File: src/rtl/uart_cmd_rx_pkg.sv
// Shared constants, state encodings and checksum helper for the UART command path.
package uart_cmd_rx_pkg;

  localparam logic [7:0] CMD_HDR   = 8'h55;
  localparam logic [7:0] CMD_START = 8'h01;
  localparam logic [7:0] CMD_GATE  = 8'h02;

  typedef enum logic [2:0] {S_HDR, S_CMD, S_AH, S_AL, S_CHK} parse_state_e;

  typedef enum logic [2:0] {RX_IDLE, RX_START, RX_DATA, RX_STOP, RX_WAIT} rx_state_e;

  function automatic logic [7:0] frame_chk(input logic [7:0] cmd, input logic [7:0] arg_h,
                                           input logic [7:0] arg_l);
    return cmd ^ arg_h ^ arg_l;
  endfunction

endpackage

File: src/rtl/uart_cmd_rx_if.sv
// Line input and command outputs of the UART command receiver.
interface uart_cmd_rx_if;
  logic        RX_Pin_In;
  logic        start_pulse;
  logic [15:0] gate_val;
  logic        gate_upd;
  logic        frame_err;
  logic        busy;

  modport master (
    input  RX_Pin_In,
    output start_pulse, gate_val, gate_upd, frame_err, busy
  );

  modport slave (
    output RX_Pin_In,
    input  start_pulse, gate_val, gate_upd, frame_err, busy
  );
endinterface

File: src/rtl/uart_cmd_rx_byte.sv
// 8N1 byte receiver: 2-FF synchroniser, mid-bit sampling, stop-bit check.
module uart_cmd_rx_byte
  import uart_cmd_rx_pkg::*;
#(
  parameter int unsigned BIT_CYC = 868
) (
  input  logic       CLK,
  input  logic       RST,
  input  logic       rx_in,
  output logic       rx_valid,
  output logic [7:0] rx_data,
  output logic       rx_ferr
);

  localparam int unsigned CNT_W = $clog2(BIT_CYC);
  localparam logic [CNT_W-1:0] CNT_LAST = CNT_W'(BIT_CYC - 1);
  localparam logic [CNT_W-1:0] CNT_HALF = CNT_W'(BIT_CYC / 2 - 1);
  localparam logic [CNT_W-1:0] CNT_ONE  = CNT_W'(1);

  logic             meta_q, sync_q, prev_q;
  rx_state_e        state_q, state_d;
  logic [CNT_W-1:0] cnt_q;
  logic [2:0]       bit_q;
  logic [7:0]       shift_q;
  logic             valid_q, valid_d, ferr_q, ferr_d;
  logic             tick, half_tick;

  assign tick      = (cnt_q == CNT_LAST);
  assign half_tick = (cnt_q == CNT_HALF);

  // Synchroniser and previous-sample flop for falling-edge detection; reset to line idle.
  always_ff @(posedge CLK or posedge RST) begin
    if (RST) begin
      meta_q <= 1'b1;
      sync_q <= 1'b1;
      prev_q <= 1'b1;
    end else begin
      meta_q <= rx_in;
      sync_q <= meta_q;
      prev_q <= sync_q;
    end
  end

  // Receiver state register.
  always_ff @(posedge CLK or posedge RST) begin
    if (RST) state_q <= RX_IDLE;
    else     state_q <= state_d;
  end

  // Receiver next-state logic.
  always_comb begin
    state_d = state_q;
    unique case (state_q)
      RX_IDLE:  if (prev_q && !sync_q) state_d = RX_START;
      RX_START: if (half_tick) state_d = sync_q ? RX_IDLE : RX_DATA;
      RX_DATA:  if (tick && bit_q == 3'd7) state_d = RX_STOP;
      RX_STOP:  if (tick) state_d = sync_q ? RX_IDLE : RX_WAIT;
      RX_WAIT:  if (sync_q) state_d = RX_IDLE;
      default:  state_d = RX_IDLE;
    endcase
  end

  // Receiver outputs: result of the stop-bit sample.
  always_comb begin
    valid_d = (state_q == RX_STOP) && tick && sync_q;
    ferr_d  = (state_q == RX_STOP) && tick && !sync_q;
  end

  // Baud counter restarts on every state change and after each full bit.
  always_ff @(posedge CLK or posedge RST) begin
    if (RST) begin
      cnt_q   <= '0;
      bit_q   <= '0;
      shift_q <= '0;
      valid_q <= 1'b0;
      ferr_q  <= 1'b0;
    end else begin
      valid_q <= valid_d;
      ferr_q  <= ferr_d;
      if (state_q != state_d || tick || state_q == RX_IDLE || state_q == RX_WAIT) cnt_q <= '0;
      else cnt_q <= cnt_q + CNT_ONE;
      if (state_q != RX_DATA) begin
        bit_q <= '0;
      end else if (tick) begin
        bit_q   <= bit_q + 3'd1;
        shift_q <= {sync_q, shift_q[7:1]};
      end
    end
  end

  assign rx_valid = valid_q;
  assign rx_data  = shift_q;
  assign rx_ferr  = ferr_q;

endmodule

File: src/rtl/uart_cmd_rx.sv
// Command frame parser: 55 CMD ARG_H ARG_L CHK -> start pulse or gate-time update.
module uart_cmd_rx
  import uart_cmd_rx_pkg::*;
#(
  parameter int unsigned CLK_HZ       = 100_000_000,
  parameter int unsigned BAUD         = 115200,
  parameter int unsigned TIMEOUT_BITS = 40,
  parameter logic [15:0] GATE_DEFAULT = 16'd1000
) (
  input logic           CLK,
  input logic           RST,
  uart_cmd_rx_if.master bus
);

  localparam int unsigned BIT_CYC = CLK_HZ / BAUD;
  localparam int unsigned TO_CYC  = TIMEOUT_BITS * BIT_CYC;
  localparam int unsigned TO_W    = $clog2(TO_CYC + 1);
  // Count includes the rx_valid cycle, so the registered error lands TO_CYC cycles later.
  localparam logic [TO_W-1:0] TO_LAST = TO_W'(TO_CYC - 1);
  localparam logic [TO_W-1:0] TO_ONE  = TO_W'(1);

  logic        rx_valid, rx_ferr;
  logic [7:0]  rx_data;

  parse_state_e    state_q, state_d;
  logic [7:0]      cmd_q, arg_h_q, arg_l_q;
  logic [TO_W-1:0] to_cnt_q;
  logic            timeout;
  logic            start_q, start_d, upd_q, upd_d, err_q, err_d;
  logic [15:0]     gate_q, gate_d;

  uart_cmd_rx_byte #(
    .BIT_CYC(BIT_CYC)
  ) u_rx (
    .CLK     (CLK),
    .RST     (RST),
    .rx_in   (bus.RX_Pin_In),
    .rx_valid(rx_valid),
    .rx_data (rx_data),
    .rx_ferr (rx_ferr)
  );

  assign timeout = (state_q != S_HDR) && !rx_valid && (to_cnt_q == TO_LAST);

  // Parser state register.
  always_ff @(posedge CLK or posedge RST) begin
    if (RST) state_q <= S_HDR;
    else     state_q <= state_d;
  end

  // Parser next-state: stop-bit error or timeout abandons the frame.
  always_comb begin
    state_d = state_q;
    if (rx_ferr) begin
      state_d = S_HDR;
    end else if (rx_valid) begin
      unique case (state_q)
        S_HDR:   if (rx_data == CMD_HDR) state_d = S_CMD;
        S_CMD:   state_d = S_AH;
        S_AH:    state_d = S_AL;
        S_AL:    state_d = S_CHK;
        S_CHK:   state_d = S_HDR;
        default: state_d = S_HDR;
      endcase
    end else if (timeout) begin
      state_d = S_HDR;
    end
  end

  // Parser outputs: at most one pulse per cycle by construction of the priority chain.
  always_comb begin
    start_d = 1'b0;
    upd_d   = 1'b0;
    err_d   = 1'b0;
    gate_d  = gate_q;
    if (rx_ferr) begin
      err_d = 1'b1;
    end else if (rx_valid && state_q == S_CHK) begin
      if (rx_data != frame_chk(cmd_q, arg_h_q, arg_l_q)) begin
        err_d = 1'b1;
      end else if (cmd_q == CMD_START) begin
        start_d = 1'b1;
      end else if (cmd_q == CMD_GATE && {arg_h_q, arg_l_q} != 16'd0) begin
        gate_d = {arg_h_q, arg_l_q};
        upd_d  = 1'b1;
      end else begin
        err_d = 1'b1;
      end
    end else if (timeout) begin
      err_d = 1'b1;
    end
  end

  // Output registers, frame byte capture and inter-byte timeout counter.
  always_ff @(posedge CLK or posedge RST) begin
    if (RST) begin
      start_q  <= 1'b0;
      upd_q    <= 1'b0;
      err_q    <= 1'b0;
      gate_q   <= GATE_DEFAULT;
      cmd_q    <= '0;
      arg_h_q  <= '0;
      arg_l_q  <= '0;
      to_cnt_q <= '0;
    end else begin
      start_q <= start_d;
      upd_q   <= upd_d;
      err_q   <= err_d;
      gate_q  <= gate_d;
      if (rx_valid && state_q == S_CMD) cmd_q   <= rx_data;
      if (rx_valid && state_q == S_AH)  arg_h_q <= rx_data;
      if (rx_valid && state_q == S_AL)  arg_l_q <= rx_data;
      if (rx_valid)              to_cnt_q <= TO_ONE;
      else if (state_q == S_HDR) to_cnt_q <= '0;
      else                       to_cnt_q <= to_cnt_q + TO_ONE;
    end
  end

  assign bus.start_pulse = start_q;
  assign bus.gate_upd    = upd_q;
  assign bus.frame_err   = err_q;
  assign bus.gate_val    = gate_q;
  assign bus.busy        = (state_q != S_HDR);

endmodule
File: src/flat_wrapper.sv
// flat-port wrapper written by rule: the top's interface ports become plain ports
module uart_cmd_rx_flat import uart_cmd_rx_pkg::*;
#(
  parameter int unsigned CLK_HZ       = 100_000_000,
  parameter int unsigned BAUD         = 115200,
  parameter int unsigned TIMEOUT_BITS = 40,
  parameter logic [15:0] GATE_DEFAULT = 16'd1000
)
  (CLK, RST, bus_RX_Pin_In, bus_start_pulse, bus_gate_val, bus_gate_upd, bus_frame_err, bus_busy);
  uart_cmd_rx_if bus_i ();
  input logic CLK;
  input logic RST;
  input wire logic [$bits(bus_i.RX_Pin_In)-1:0] bus_RX_Pin_In;
  output wire logic [$bits(bus_i.start_pulse)-1:0] bus_start_pulse;
  output wire logic [$bits(bus_i.gate_val)-1:0] bus_gate_val;
  output wire logic [$bits(bus_i.gate_upd)-1:0] bus_gate_upd;
  output wire logic [$bits(bus_i.frame_err)-1:0] bus_frame_err;
  output wire logic [$bits(bus_i.busy)-1:0] bus_busy;
  assign bus_i.RX_Pin_In = bus_RX_Pin_In;
  assign bus_start_pulse = bus_i.start_pulse;
  assign bus_gate_val = bus_i.gate_val;
  assign bus_gate_upd = bus_i.gate_upd;
  assign bus_frame_err = bus_i.frame_err;
  assign bus_busy = bus_i.busy;
  uart_cmd_rx #(.CLK_HZ(CLK_HZ), .BAUD(BAUD), .TIMEOUT_BITS(TIMEOUT_BITS), .GATE_DEFAULT(GATE_DEFAULT)) u_core (.CLK(CLK), .RST(RST), .bus(bus_i));
endmodule
File: config.mk
export PLATFORM = asap7
export DESIGN_NAME = uart_cmd_rx_flat
export DESIGN_NICKNAME = d
export VERILOG_FILES = /design/src/rtl/uart_cmd_rx_pkg.sv /design/src/rtl/uart_cmd_rx_if.sv /design/src/rtl/uart_cmd_rx_byte.sv /design/src/rtl/uart_cmd_rx.sv /design/src/flat_wrapper.sv
export SDC_FILE = /design/constraint.sdc
export NUM_CORES = 1
export LEC_CHECK = 0
export BUFFER_PORTS_ARGS = -buffer_cell BUFx2_ASAP7_75t_R
export CORE_MARGIN = 2
export CORE_UTILIZATION = 65
export CORNER = TC
export DETAILED_ROUTE_END_ITERATION = 12
export GPL_TIMING_DRIVEN = 0
export HOLD_SLACK_MARGIN = 12.0
export PLACE_DENSITY = 0.94
export SLEW_MARGIN = 30
export SYNTH_ARGS = -nofsm -noshare
export SYNTH_HDL_FRONTEND = slang
export SYNTH_SLANG_ARGS = --single-unit
export TNS_END_PERCENT = 100
File: constraint.sdc
# times in ps, capacitances in fF
create_clock -name CLK -period 960 [get_ports CLK]
set_clock_uncertainty 5 [all_clocks]
set_input_delay 96 -clock CLK [delete_from_list [all_inputs] [get_ports CLK]]
set_output_delay 96 -clock CLK [all_outputs]
set_load 1 [all_outputs]
==> impl_metrics.env, run 1 <==
export IMPL_status="completed"
export IMPL_powerDensity_nw_per_um2=1970
export IMPL_nets=581
export IMPL_synth_fa_ha_area_share_pct=0
export IMPL_crit_path_max_incr_delay_ps=88
export IMPL_hold_path_class="in2async"
export IMPL_clock_fmax_ghz=2.71
export IMPL_wl_um=1170
export IMPL_fin_tns_setup_ps=0
export IMPL_h_tree_depth=3
export IMPL_viasPerCell=6.65
export IMPL_wl_per_cell_um=1.77
export IMPL_insertion_delay_ps=67
export IMPL_fp_row_count=37
export IMPL_placed_cells=640
export IMPL_synthSimpleGateAreaFrac_pct=23.1
export IMPL_area_sequential_sq_um=34.5
export IMPL_rr_startpoint="u_core.u_rx.rx_data[4]"
export IMPL_antenna_left=0
export IMPL_io_pins=23
export IMPL_tightest_slew_ps=73.0
export IMPL_slowest_stage="DFFASRHQNx1"
export IMPL_synth_comb_area_leader="simple AND/OR/NAND/NOR gates"
export IMPL_cts_path_max_buffers=2
export IMPL_cts_buffers_inserted=9
export IMPL_clkSinkCount=91
export IMPL_core_sq_um=101
export IMPL_crit_type="reg2reg"
export IMPL_min_period_ps=369
export IMPL_ir_drop_uv=893
export IMPL_drt_iter0_drc=187
export IMPL_r2r_setup_slack_ps=591
export IMPL_firstDrtPassIters=4
export IMPL_ys_seq_area_share_pct=50.5
export IMPL_setup_ws_ps=591
export IMPL_maxCapViolCount=0
export IMPL_synth_compound_area_share_pct=10.7
export IMPL_cp_start_kind="register"
export IMPL_clk_pin_slew_ps=39
export IMPL_mappedNetlistArea_sq_um=68.4
export IMPL_final_core_util_pct=77.5
export IMPL_yosysUniqueCellTypes=28
export IMPL_end_kind="register"
export IMPL_area_growth_pct=14.9
export IMPL_setup_violations=0
export IMPL_synthArstFlopShare_pct=100
export IMPL_ys_ff_latch=91
export IMPL_crit_fanout=10
export IMPL_r2r_cells=8
export IMPL_overflow=0
export IMPL_path_cells="XOR2x2, XNOR2x2, OR4x1, OR5x1, BUFx6f, BUFx12f, NAND2x1, OA21x2"
export IMPL_die_area_sq_um=203
export IMPL_arrival_ps=414
export IMPL_cp_required_ps=1005
export IMPL_place_gp_congestion=0.551
export IMPL_grt_usage_pct=7.11
export IMPL_hold_viol_final=0
export IMPL_hpwl_um=851
export IMPL_antennaDiodeCount=0
export IMPL_cts_tree="done"
export IMPL_netlist_instances=452
export IMPL_rsz0062_at_grt="false"
export IMPL_drc_errors=0
export IMPL_io_buffers=22
export IMPL_synth_ff_type="DFFASRHQNx1"
export IMPL_num_vias=4370
export IMPL_die_x_um=14.3
export IMPL_grt_max_degree=42
export IMPL_drive_gt1_share_pct=29.2
export IMPL_first_global_vias=4120
export IMPL_multiInputGateArea_sq_um=28.9
export IMPL_relSlewSlack_pct=77.2
export IMPL_synthXorXnorAreaFrac_pct=8.55
export IMPL_place_ws_ps=605
export IMPL_initial_core_util_pct=67.4
export IMPL_synth_avg_cell_area_sq_um=0.151
export IMPL_num_fill_cells=431
export IMPL_grt_pass1_wl_um=1950
export IMPL_cts_root_buf="BUFx2"
export IMPL_stdcell_count=657
export IMPL_slew_viol_final=0
export IMPL_yosys_warnings=1
export IMPL_leakage_nw=64.2
export IMPL_total_power_mw=0.155
export IMPL_die_height_um=14.3
export IMPL_period_share_pct=38.5
export IMPL_r2r_end="u_core.bus.gate_val[3]"
export IMPL_final_cell_mix="91 x DFFASRHQNx1, 91 x TIEHIx1, 66 x NAND2x1"
-- report_power, final --
| part | leakage, nW | switching [mW] | internal, mW | total, mW |
|---|---|---|---|---|
| logic | 49.2 | 0.0135 | 0.00937 | 0.0229 |
| registers | 13.0 | 0.00245 | 0.0671 | 0.0695 |
| clock network | 1.91 | 0.0346 | 0.0280 | 0.0627 |
| total | 64.2 | 0.0506 | 0.104 | 0.155 |
-- worst max path at each step --
| stage | depth (start not counted) | startpoint | slack (ps) | end |
|---|---|---|---|---|
| CTS | 8 | u_core.u_rx.rx_data[4] | 594 | u_core.bus.gate_val[3] |
| global placement | 2 | RST | 406 | u_core.bus.gate_val[8] |
| detailed placement | 8 | u_core.u_rx.rx_data[4] | 605 | u_core.bus.gate_val[3] |
| global route | 8 | u_core.u_rx.rx_data[4] | 587 | u_core.bus.gate_val[3] |
| finish | 8 | u_core.u_rx.rx_data[4] | 591 | u_core.bus.gate_val[3] |
| floorplan | 1 | RST | 498 | u_core.bus.gate_val[3] |
-- state kept, by name (all words and copies together), names as in the netlist, 3 cells and up --
name	cells
u_core.u_rx.rx_data	8
u_core.u_rx.cnt_q	10
u_core.arg_h_q	8
u_core.arg_l_q	8
u_core.u_rx.state_q	3
u_core.u_rx.bit_q	3
u_core.to_cnt_q	16
u_core.cmd_q	8
u_core.bus.gate_val	16
u_core.state_q	3
-- cell families after synthesis --
kind of cell,Yosys count
compound gates,70
xor+xnor,36
other cells,1
buf+inv,83
flops,91
simple gates,171
-- metrics by stage --
stage | area [sq um] | hold WS [ps]
2_1_floorplan | 72.3 | 41.6
3_3_place_gp | 76.1 | 42.0
3_5_place_dp | 76.9 | 42.8
4_1_cts | 78.5 | 14.6
5_1_grt | 78.6 | 15.8
6_report | 78.6 | 24.9
-- repair_timing --
action | 4_1_cts | 5_1_grt
gates resized for setup | 0 | 0
hold buffers | 0 | 1
endpoints found under the setup margin | 0 | 0
hold endpoints to repair | 0 | 1
setup buffers | 0 | 0
-- area by class of cell --
class / count / area share (%)
well taps: 74 / 2.75
multi-input cells: 277 / 36.8
plain buffers: 21 / 2.76
flip-flops and latches: 91 / 43.9
clock buffers: 16 / 2.08
tie cells: 91 / 5.07
repair buffers: 25 / 3.10
inverters: 62 / 3.51
-- routing by layer --
layer | wire length (um) | part of all wire [%] | GRT usage, %
M7 | 0 | 0 | 0
M4 | 113 | 9.7 | 1.40
M3 | 646 | 55 | 15.6
M5 | 23 | 2.0 | 2.11
M6 | 0 | 0 | 0
M2 | 383 | 33 | 15.3
-- critical path: cells and delay by family (launching register included) --
family	cells	cell delay (ps)
buffers and inverters	2	48
and+or+nand+nor	3	105
xor gates and xnor gates	2	80
DFF	1	88
AOI/OAI and AO/OA	1	23
-- synth_stat cells, types with 6 or more instances --
cell type    count  share of area, %
XOR2x2          13               3.0
OAI21x1          9               1.5
AND3x1          25               3.2
XNOR2x2         18               4.2
BUFx2           15               1.6
OA21x2          49               7.3
OR2x2            6              0.77
NAND2x1         66               8.4
OR4x1            7               1.0
INVx1           62               4.0
DFFASRHQNx1     91                50
AND2x2          20               2.6
OR3x1           17               2.2
AND4x1           9               1.3
AND5x1          10               1.7
(Power assumes the default switching activity.)
==> inputs of run 2 (changes only) <==
--- a/config.mk
+++ b/config.mk
@@ -5,14 +5,15 @@
 export SDC_FILE = /design/constraint.sdc
 export NUM_CORES = 1
 export LEC_CHECK = 0
+export ABC_AREA = 1
 export BUFFER_PORTS_ARGS = -buffer_cell BUFx2_ASAP7_75t_R
 export CORE_MARGIN = 2
-export CORE_UTILIZATION = 65
+export CORE_UTILIZATION = 62
 export CORNER = TC
 export DETAILED_ROUTE_END_ITERATION = 12
 export GPL_TIMING_DRIVEN = 0
 export HOLD_SLACK_MARGIN = 12.0
-export PLACE_DENSITY = 0.94
+export PLACE_DENSITY = 0.9
 export SLEW_MARGIN = 30
 export SYNTH_ARGS = -nofsm -noshare
 export SYNTH_HDL_FRONTEND = slang
==> constraint.sdc (replaced) <==
# times in ps, capacitances in fF
create_clock -name CLK -period 370 [get_ports CLK]
set_clock_uncertainty 5 [all_clocks]
set_input_delay 37 -clock CLK [delete_from_list [all_inputs] [get_ports CLK]]
set_output_delay 37 -clock CLK [all_outputs]
set_load 1 [all_outputs]
==> run 2 against run 1 <==
- design area grew 13%
- clock power rose to 2.8 times the previous value
- first-iteration DRC count shrank 49%
- maximum frequency grew 13%
- die area rose by 14%
- synthesized cell count is 18% higher
- critical path type unchanged
- critical endpoint is now u_core.u_rx.cnt_q[2]
- largest power group unchanged
==> impl_metrics.env, run 2 <==
export IMPL_yosys_warnings=1
export IMPL_yosys_top_cells_count="91 x DFFASRHQNx1, 85 x INVx1, 49 x NOR2x1"
export IMPL_yosysTopAreaCell="DFFASRHQNx1"
export IMPL_synthSimpleGateAreaFrac_pct=30.7
export IMPL_nets=671
export IMPL_cp_start_kind="register"
export IMPL_period_share_pct=88.5
export IMPL_final_core_util_pct=73.8
export IMPL_crit_fanout=10
export IMPL_num_fill_cells=535
export IMPL_synth_ff_type="DFFASRHQNx1"
export IMPL_netlist_instances=534
export IMPL_leakage_nw=67.9
export IMPL_grt_usage_pct=6.89
export IMPL_slew_viol_final=0
export IMPL_insertion_delay_ps=67
export IMPL_cts_path_max_buffers=2
export IMPL_ys_seq_area_share_pct=44.4
export IMPL_yosys_top_cells_area="DFFASRHQNx1 44%, XOR2x2 6.2%, NOR2x1 5.5%, AND3x1 5.0%, NAND3x1 5.0%"
export IMPL_status="completed"
export IMPL_ir_drop_uv=2950
export IMPL_drive_gt1_share_pct=20.1
export IMPL_drt_iter0_drc=96
export IMPL_min_period_ps=327
export IMPL_hpwl_um=990
export IMPL_io_buffers=22
export IMPL_relSlewSlack_pct=67.9
export IMPL_cts_setup_buffers=0
export IMPL_yosysMostFrequentCell="DFFASRHQNx1"
export IMPL_viasPerCell=6.47
export IMPL_wl_per_cell_um=1.66
export IMPL_mappedNetlistArea_sq_um=77.7
export IMPL_antenna_left=0
export IMPL_tightest_slew_ps=103
export IMPL_area_growth_pct=14.0
export IMPL_die_x_um=15.2
export IMPL_cts_buffers_inserted=9
export IMPL_first_global_vias=4545
export IMPL_initial_core_util_pct=64.7
export IMPL_clock_fmax_ghz=3.05
export IMPL_final_cell_mix="91 x DFFASRHQNx1, 91 x TIEHIx1, 84 x INVx1"
export IMPL_rsz0062_at_grt="false"
export IMPL_place_gp_congestion=0.568
export IMPL_hold_path_class="in2reg"
export IMPL_hold_buffers=9
export IMPL_die_height_um=15.2
export IMPL_maxCapViolCount=0
export IMPL_num_vias=4870
export IMPL_overflow=0
export IMPL_cts_tree="done"
export IMPL_wl_um=1250
export IMPL_wl_m3_um=687
export IMPL_core_sq_um=120
export IMPL_grt_max_degree=38
export IMPL_clkSinkCount=91
export IMPL_cts_root_buf="BUFx4"
export IMPL_end_kind="register"
export IMPL_drc_errors=0
export IMPL_antennaDiodeCount=0
export IMPL_hold_viol_final=0
export IMPL_synth_comb_area_leader="simple AND/OR/NAND/NOR gates"
export IMPL_clk_pin_slew_ps=29
export IMPL_fin_tns_setup_ps=0
export IMPL_cp_required_ps=411
export IMPL_h_tree_depth=3
export IMPL_synth_top_area_share_pct=44.4
export IMPL_firstDrtPassIters=2
export IMPL_synth_avg_cell_area_sq_um=0.146
export IMPL_arrival_ps=369
export IMPL_grt_pass1_wl_um=2110
export IMPL_ys_ff_latch=91
export IMPL_synth_fa_ha_area_share_pct=0
export IMPL_crit_type="reg2reg"
export IMPL_total_power_mw=0.411
export IMPL_synthXorXnorAreaFrac_pct=6.40
export IMPL_m2Wirelength_um=417
export IMPL_yosysUniqueCellTypes=34
export IMPL_fp_row_count=40
export IMPL_wl_m4_um=129
export IMPL_synthArstFlopShare_pct=100
export IMPL_setup_violations=0
export IMPL_io_pins=23
export IMPL_die_area_sq_um=231
export IMPL_powerDensity_nw_per_um2=4640
export IMPL_synth_compound_area_share_pct=11.2
export IMPL_cts_resized=0
-- run 2: changes by cell type after synthesis, moves of 19 or more --
cell	change
AND3x1	+19
OA21x2	-46
NAND2x1	-23
NAND3x1	+24
NOR2x1	+45
INVx1	+23
AO21x1	+36
OAI21x1	+19
-- run 2: metal layers --
metal  vias up  part of all wire (%)  global-route usage (%)
M1        1877                     -                       -
M2        2693                    33                    14.8
M3         278                    55                    15.1
M4          22                    10                    1.62
M5           0                   1.4                    1.80
M6           0                     0                       0
M7           -                     0                       0
-- run 2: worst paths after layout --
path,slack [ps],cells past startpoint,endpoint,startpoint
min,30,5,u_core.u_rx.meta_q,bus_RX_Pin_In
max reg2reg,43,8,u_core.u_rx.cnt_q[2],u_core.u_rx.state_q[0]
max,43,8,u_core.u_rx.cnt_q[2],u_core.u_rx.state_q[0]
max in group asynchronous,224,8,u_core.bus.gate_val[7],RST
min in group asynchronous,30,6,u_core.bus.gate_val[9],RST
min reg2reg,39,1,u_core.u_rx.sync_q,u_core.u_rx.meta_q
-- run 2: final cells by class --
| type | instances | area, sq um | share of cell area [%] |
|---|---|---|---|
| multi-input combinational | 338 | 37.5 | 42.3 |
| sequential | 91 | 34.5 | 38.9 |
| inverter | 93 | 4.29 | 4.84 |
| tie | 91 | 3.98 | 4.49 |
| timing repair buffer | 33 | 2.90 | 3.27 |
| tap | 80 | 2.33 | 2.63 |
| buffer | 11 | 1.43 | 1.61 |
| clock buffer | 10 | 1.12 | 1.27 |
| clock inverter | 6 | 0.583 | 0.658 |
-- run 2: per-stage QoR --
stage / area [sq um] / setup WS, ps / hold slack [ps] / cells
3_5_place_dp: 86.3 / 43.9 / 37.6 / 728
5_1_grt: 88.6 / 27.3 / 25.1 / 753
3_3_place_gp: 85.6 / 51.3 / 37.4 / 726
4_1_cts: 88.6 / 42.7 / 27.6 / 753
2_1_floorplan: 81.7 / 65.4 / 21.6 / 624
6_report: 88.6 / 42.6 / 30.1 / 753
-- run 2: where the power goes --
group | internal [mW] | switching (mW)
registers | 0.169 | 0.00691
logic | 0.0203 | 0.0419
clock network | 0.0646 | 0.109
-- run 2: cells by family (layout without fill, tap and decap cells) --
family / Yosys count / after routing
compound gates: 84 / 84
other cells: 1 / 91
flops: 91 / 91
buf+inv: 104 / 153
xor+xnor: 31 / 31
simple gates: 223 / 223
-- run 2: worst max-delay path, cell delays in order (launching register included) --
cell and delay (ps):
DFFASRHQNx1 81, INVx1 29, AND3x1 46, INVx1 18, AOI21x1 24, AOI21x1 20, AOI21x1 21, NOR2x2 39
NOR3x1 21
==> inputs of run 3 (changes only) <==
==> constraint.sdc (replaced) <==
# times in ps, capacitances in fF
create_clock -name CLK -period 310 [get_ports CLK]
set_clock_uncertainty 5 [all_clocks]
set_input_delay 31 -clock CLK [delete_from_list [all_inputs] [get_ports CLK]]
set_output_delay 31 -clock CLK [all_outputs]
set_load 1 [all_outputs]
==> run 3 against run 2 <==
- sequential power is 18% higher
- die area stayed put
- clock power is 20% higher
- final cell count is 4.5% higher
- global-route usage is 0.12 points higher
- wire length is 5.9% higher
- combinational power is 47% higher
==> impl_metrics.env, run 3 (synthesis gave the netlist of run 2 again) <==
export IMPL_slew_viol_final=0
export IMPL_clock_fmax_ghz=3.28
export IMPL_rsz0062_at_grt="true"
export IMPL_first_global_vias=4661
export IMPL_drc_errors=0
export IMPL_die_x_um=15.2
export IMPL_use_m3_pct=15.7
export IMPL_min_period_ps=305
export IMPL_viasPerCell=6.39
export IMPL_grt_max_degree=38
export IMPL_end_kind="register"
export IMPL_io_pins=23
export IMPL_status="completed"
export IMPL_crit_type="reg2reg"
export IMPL_cts_root_buf="BUFx4"
export IMPL_arrival_ps=348
export IMPL_hold_path_class="in2reg"
export IMPL_die_area_sq_um=231
export IMPL_placed_cells=728
export IMPL_hold_viol_final=0
export IMPL_place_gp_congestion=0.568
export IMPL_final_core_util_pct=76.6
export IMPL_grtUsagem2_pct=14.6
export IMPL_final_cell_mix="91 x DFFASRHQNx1, 91 x TIEHIx1, 83 x INVx1"
export IMPL_grt_pass1_wl_um=2150
export IMPL_drive_gt1_share_pct=24.9
export IMPL_grt_util_m4_pct=1.64
export IMPL_core_sq_um=120
export IMPL_critPathMostFrequentCell="NOR2x1"
export IMPL_stdcell_count=787
export IMPL_relSlewSlack_pct=66.1
export IMPL_clk_pin_slew_ps=30
export IMPL_nets=705
export IMPL_cts_path_max_buffers=2
export IMPL_cts_buffers_inserted=9
export IMPL_num_vias=5031
export IMPL_firstDrtPassIters=3
export IMPL_insertion_delay_ps=68
export IMPL_wl_per_cell_um=1.69
export IMPL_cts_tree="done"
export IMPL_area_growth_pct=18.5
export IMPL_setup_ws_ps=5.31
export IMPL_antennaDiodeCount=0
export IMPL_initial_core_util_pct=64.7
export IMPL_powerDensity_nw_per_um2=5500
export IMPL_io_buffers=22
export IMPL_grt_usage_pct=7.01
export IMPL_crit_path_max_incr_delay_ps=68
export IMPL_fp_row_count=40
export IMPL_period_share_pct=98.3
export IMPL_die_height_um=15.2
export IMPL_cp_required_ps=353
export IMPL_clkSinkCount=91
export IMPL_ir_drop_uv=3730
export IMPL_fin_tns_setup_ps=0
export IMPL_h_tree_depth=3
export IMPL_busiest_layer="M3"
export IMPL_cp_start_kind="register"
export IMPL_path_cells="NOR2x1, NAND3x1, NOR2x1, NAND3x1, NOR2x1, INVx1, OAI21x1, AOI21x1"
export IMPL_place_ws_ps=-16.1
export IMPL_setup_violations=0
export IMPL_wl_um=1330
export IMPL_tightest_slew_ps=108
export IMPL_maxCapViolCount=0
export IMPL_overflow=0
export IMPL_crit_fanout=4
export IMPL_slowest_stage="DFFASRHQNx1"
export IMPL_antenna_left=0
export IMPL_drt_iter0_drc=94
export IMPL_leakage_nw=75.3
export IMPL_hpwl_um=990
==> run 3: cell types whose count changed in the layout (fill, tap and decap cells not counted), moves of 2 or more <==
cell     previous run  this run
BUFx3               2        35
NAND2x1            43        41
NAND2x2            14        16
NOR2x1             49        46
NOR2x2              3         7
==> run 3: routing by layer <==
metal	vias up	routed length (um)
M4	23	126
M3	289	741
M6	0	0
M5	0	21
M1	1947	-
M7	-	0
M2	2772	437
==> run 3: path summary, 6_finish.rpt <==
| check | startpoint | endpoint | slack, ps | cells past startpoint |
|---|---|---|---|---|
| max reg2reg | u_core.to_cnt_q[0] | u_core.to_cnt_q[11] | 5 | 8 |
| min | bus_RX_Pin_In | u_core.u_rx.meta_q | 26 | 5 |
| min reg2reg | u_core.u_rx.meta_q | u_core.u_rx.sync_q | 38 | 1 |
| max | u_core.to_cnt_q[0] | u_core.to_cnt_q[11] | 5 | 8 |
| min in group asynchronous | RST | u_core.u_rx.cnt_q[1] | 26 | 6 |
| max in group asynchronous | RST | u_core.bus.gate_val[9] | 189 | 6 |
==> run 3: report_power, final <==
group          switching [mW]  internal [mW]  leakage (nW)  total [mW]
Sequential            0.00664          0.201          13.0       0.208
Combinational          0.0571         0.0341          60.2      0.0913
Clock                   0.130         0.0771          2.10       0.207
Total                   0.193          0.313          75.3       0.506
==> run 3: critical path, delay by kind of cell, from the launching register on <==
kind	cells	cell delay, ps
AOI/OAI and AO/OA	2	30
buffers and inverters	1	29
DFF	1	68
and+or+nand+nor	5	150
==> run 3: final cells by class <==
class | count | area [sq um]
Multi-Input combinational cell | 339 | 38.0
Sequential cell | 91 | 34.5
Fill cell | 502 | 28.1
Timing Repair Buffer | 66 | 5.86
Inverter | 93 | 4.30
Tie cell | 91 | 3.98
Tap cell | 80 | 2.33
Buffer | 11 | 1.43
Clock buffer | 10 | 1.12
Clock inverter | 6 | 0.583
==> run 3: per-stage QoR <==
| step | instance area [sq um] | hold WS (ps) | power [mW] |
|---|---|---|---|
| after global routing | 92.1 | 22.0 | 0.522 |
| final | 92.1 | 25.6 | 0.506 |
| after CTS | 90.0 | 21.6 | 0.498 |
| after detailed placement | 86.3 | 31.6 | 0.288 |
| after global placement | 85.6 | 31.4 | 0.284 |
| after floorplan | 81.7 | 15.6 | 0.279 |
==> run 3: repair_timing <==
item                                    4_1_cts  5_1_grt
endpoints found under the setup margin       24       27
setup buffers                                14       20
gates resized for setup                       2        6
hold buffers                                  8        0
endpoints found under the hold margin        55        0
pin swaps                                     2        5
cloned                                        1        0
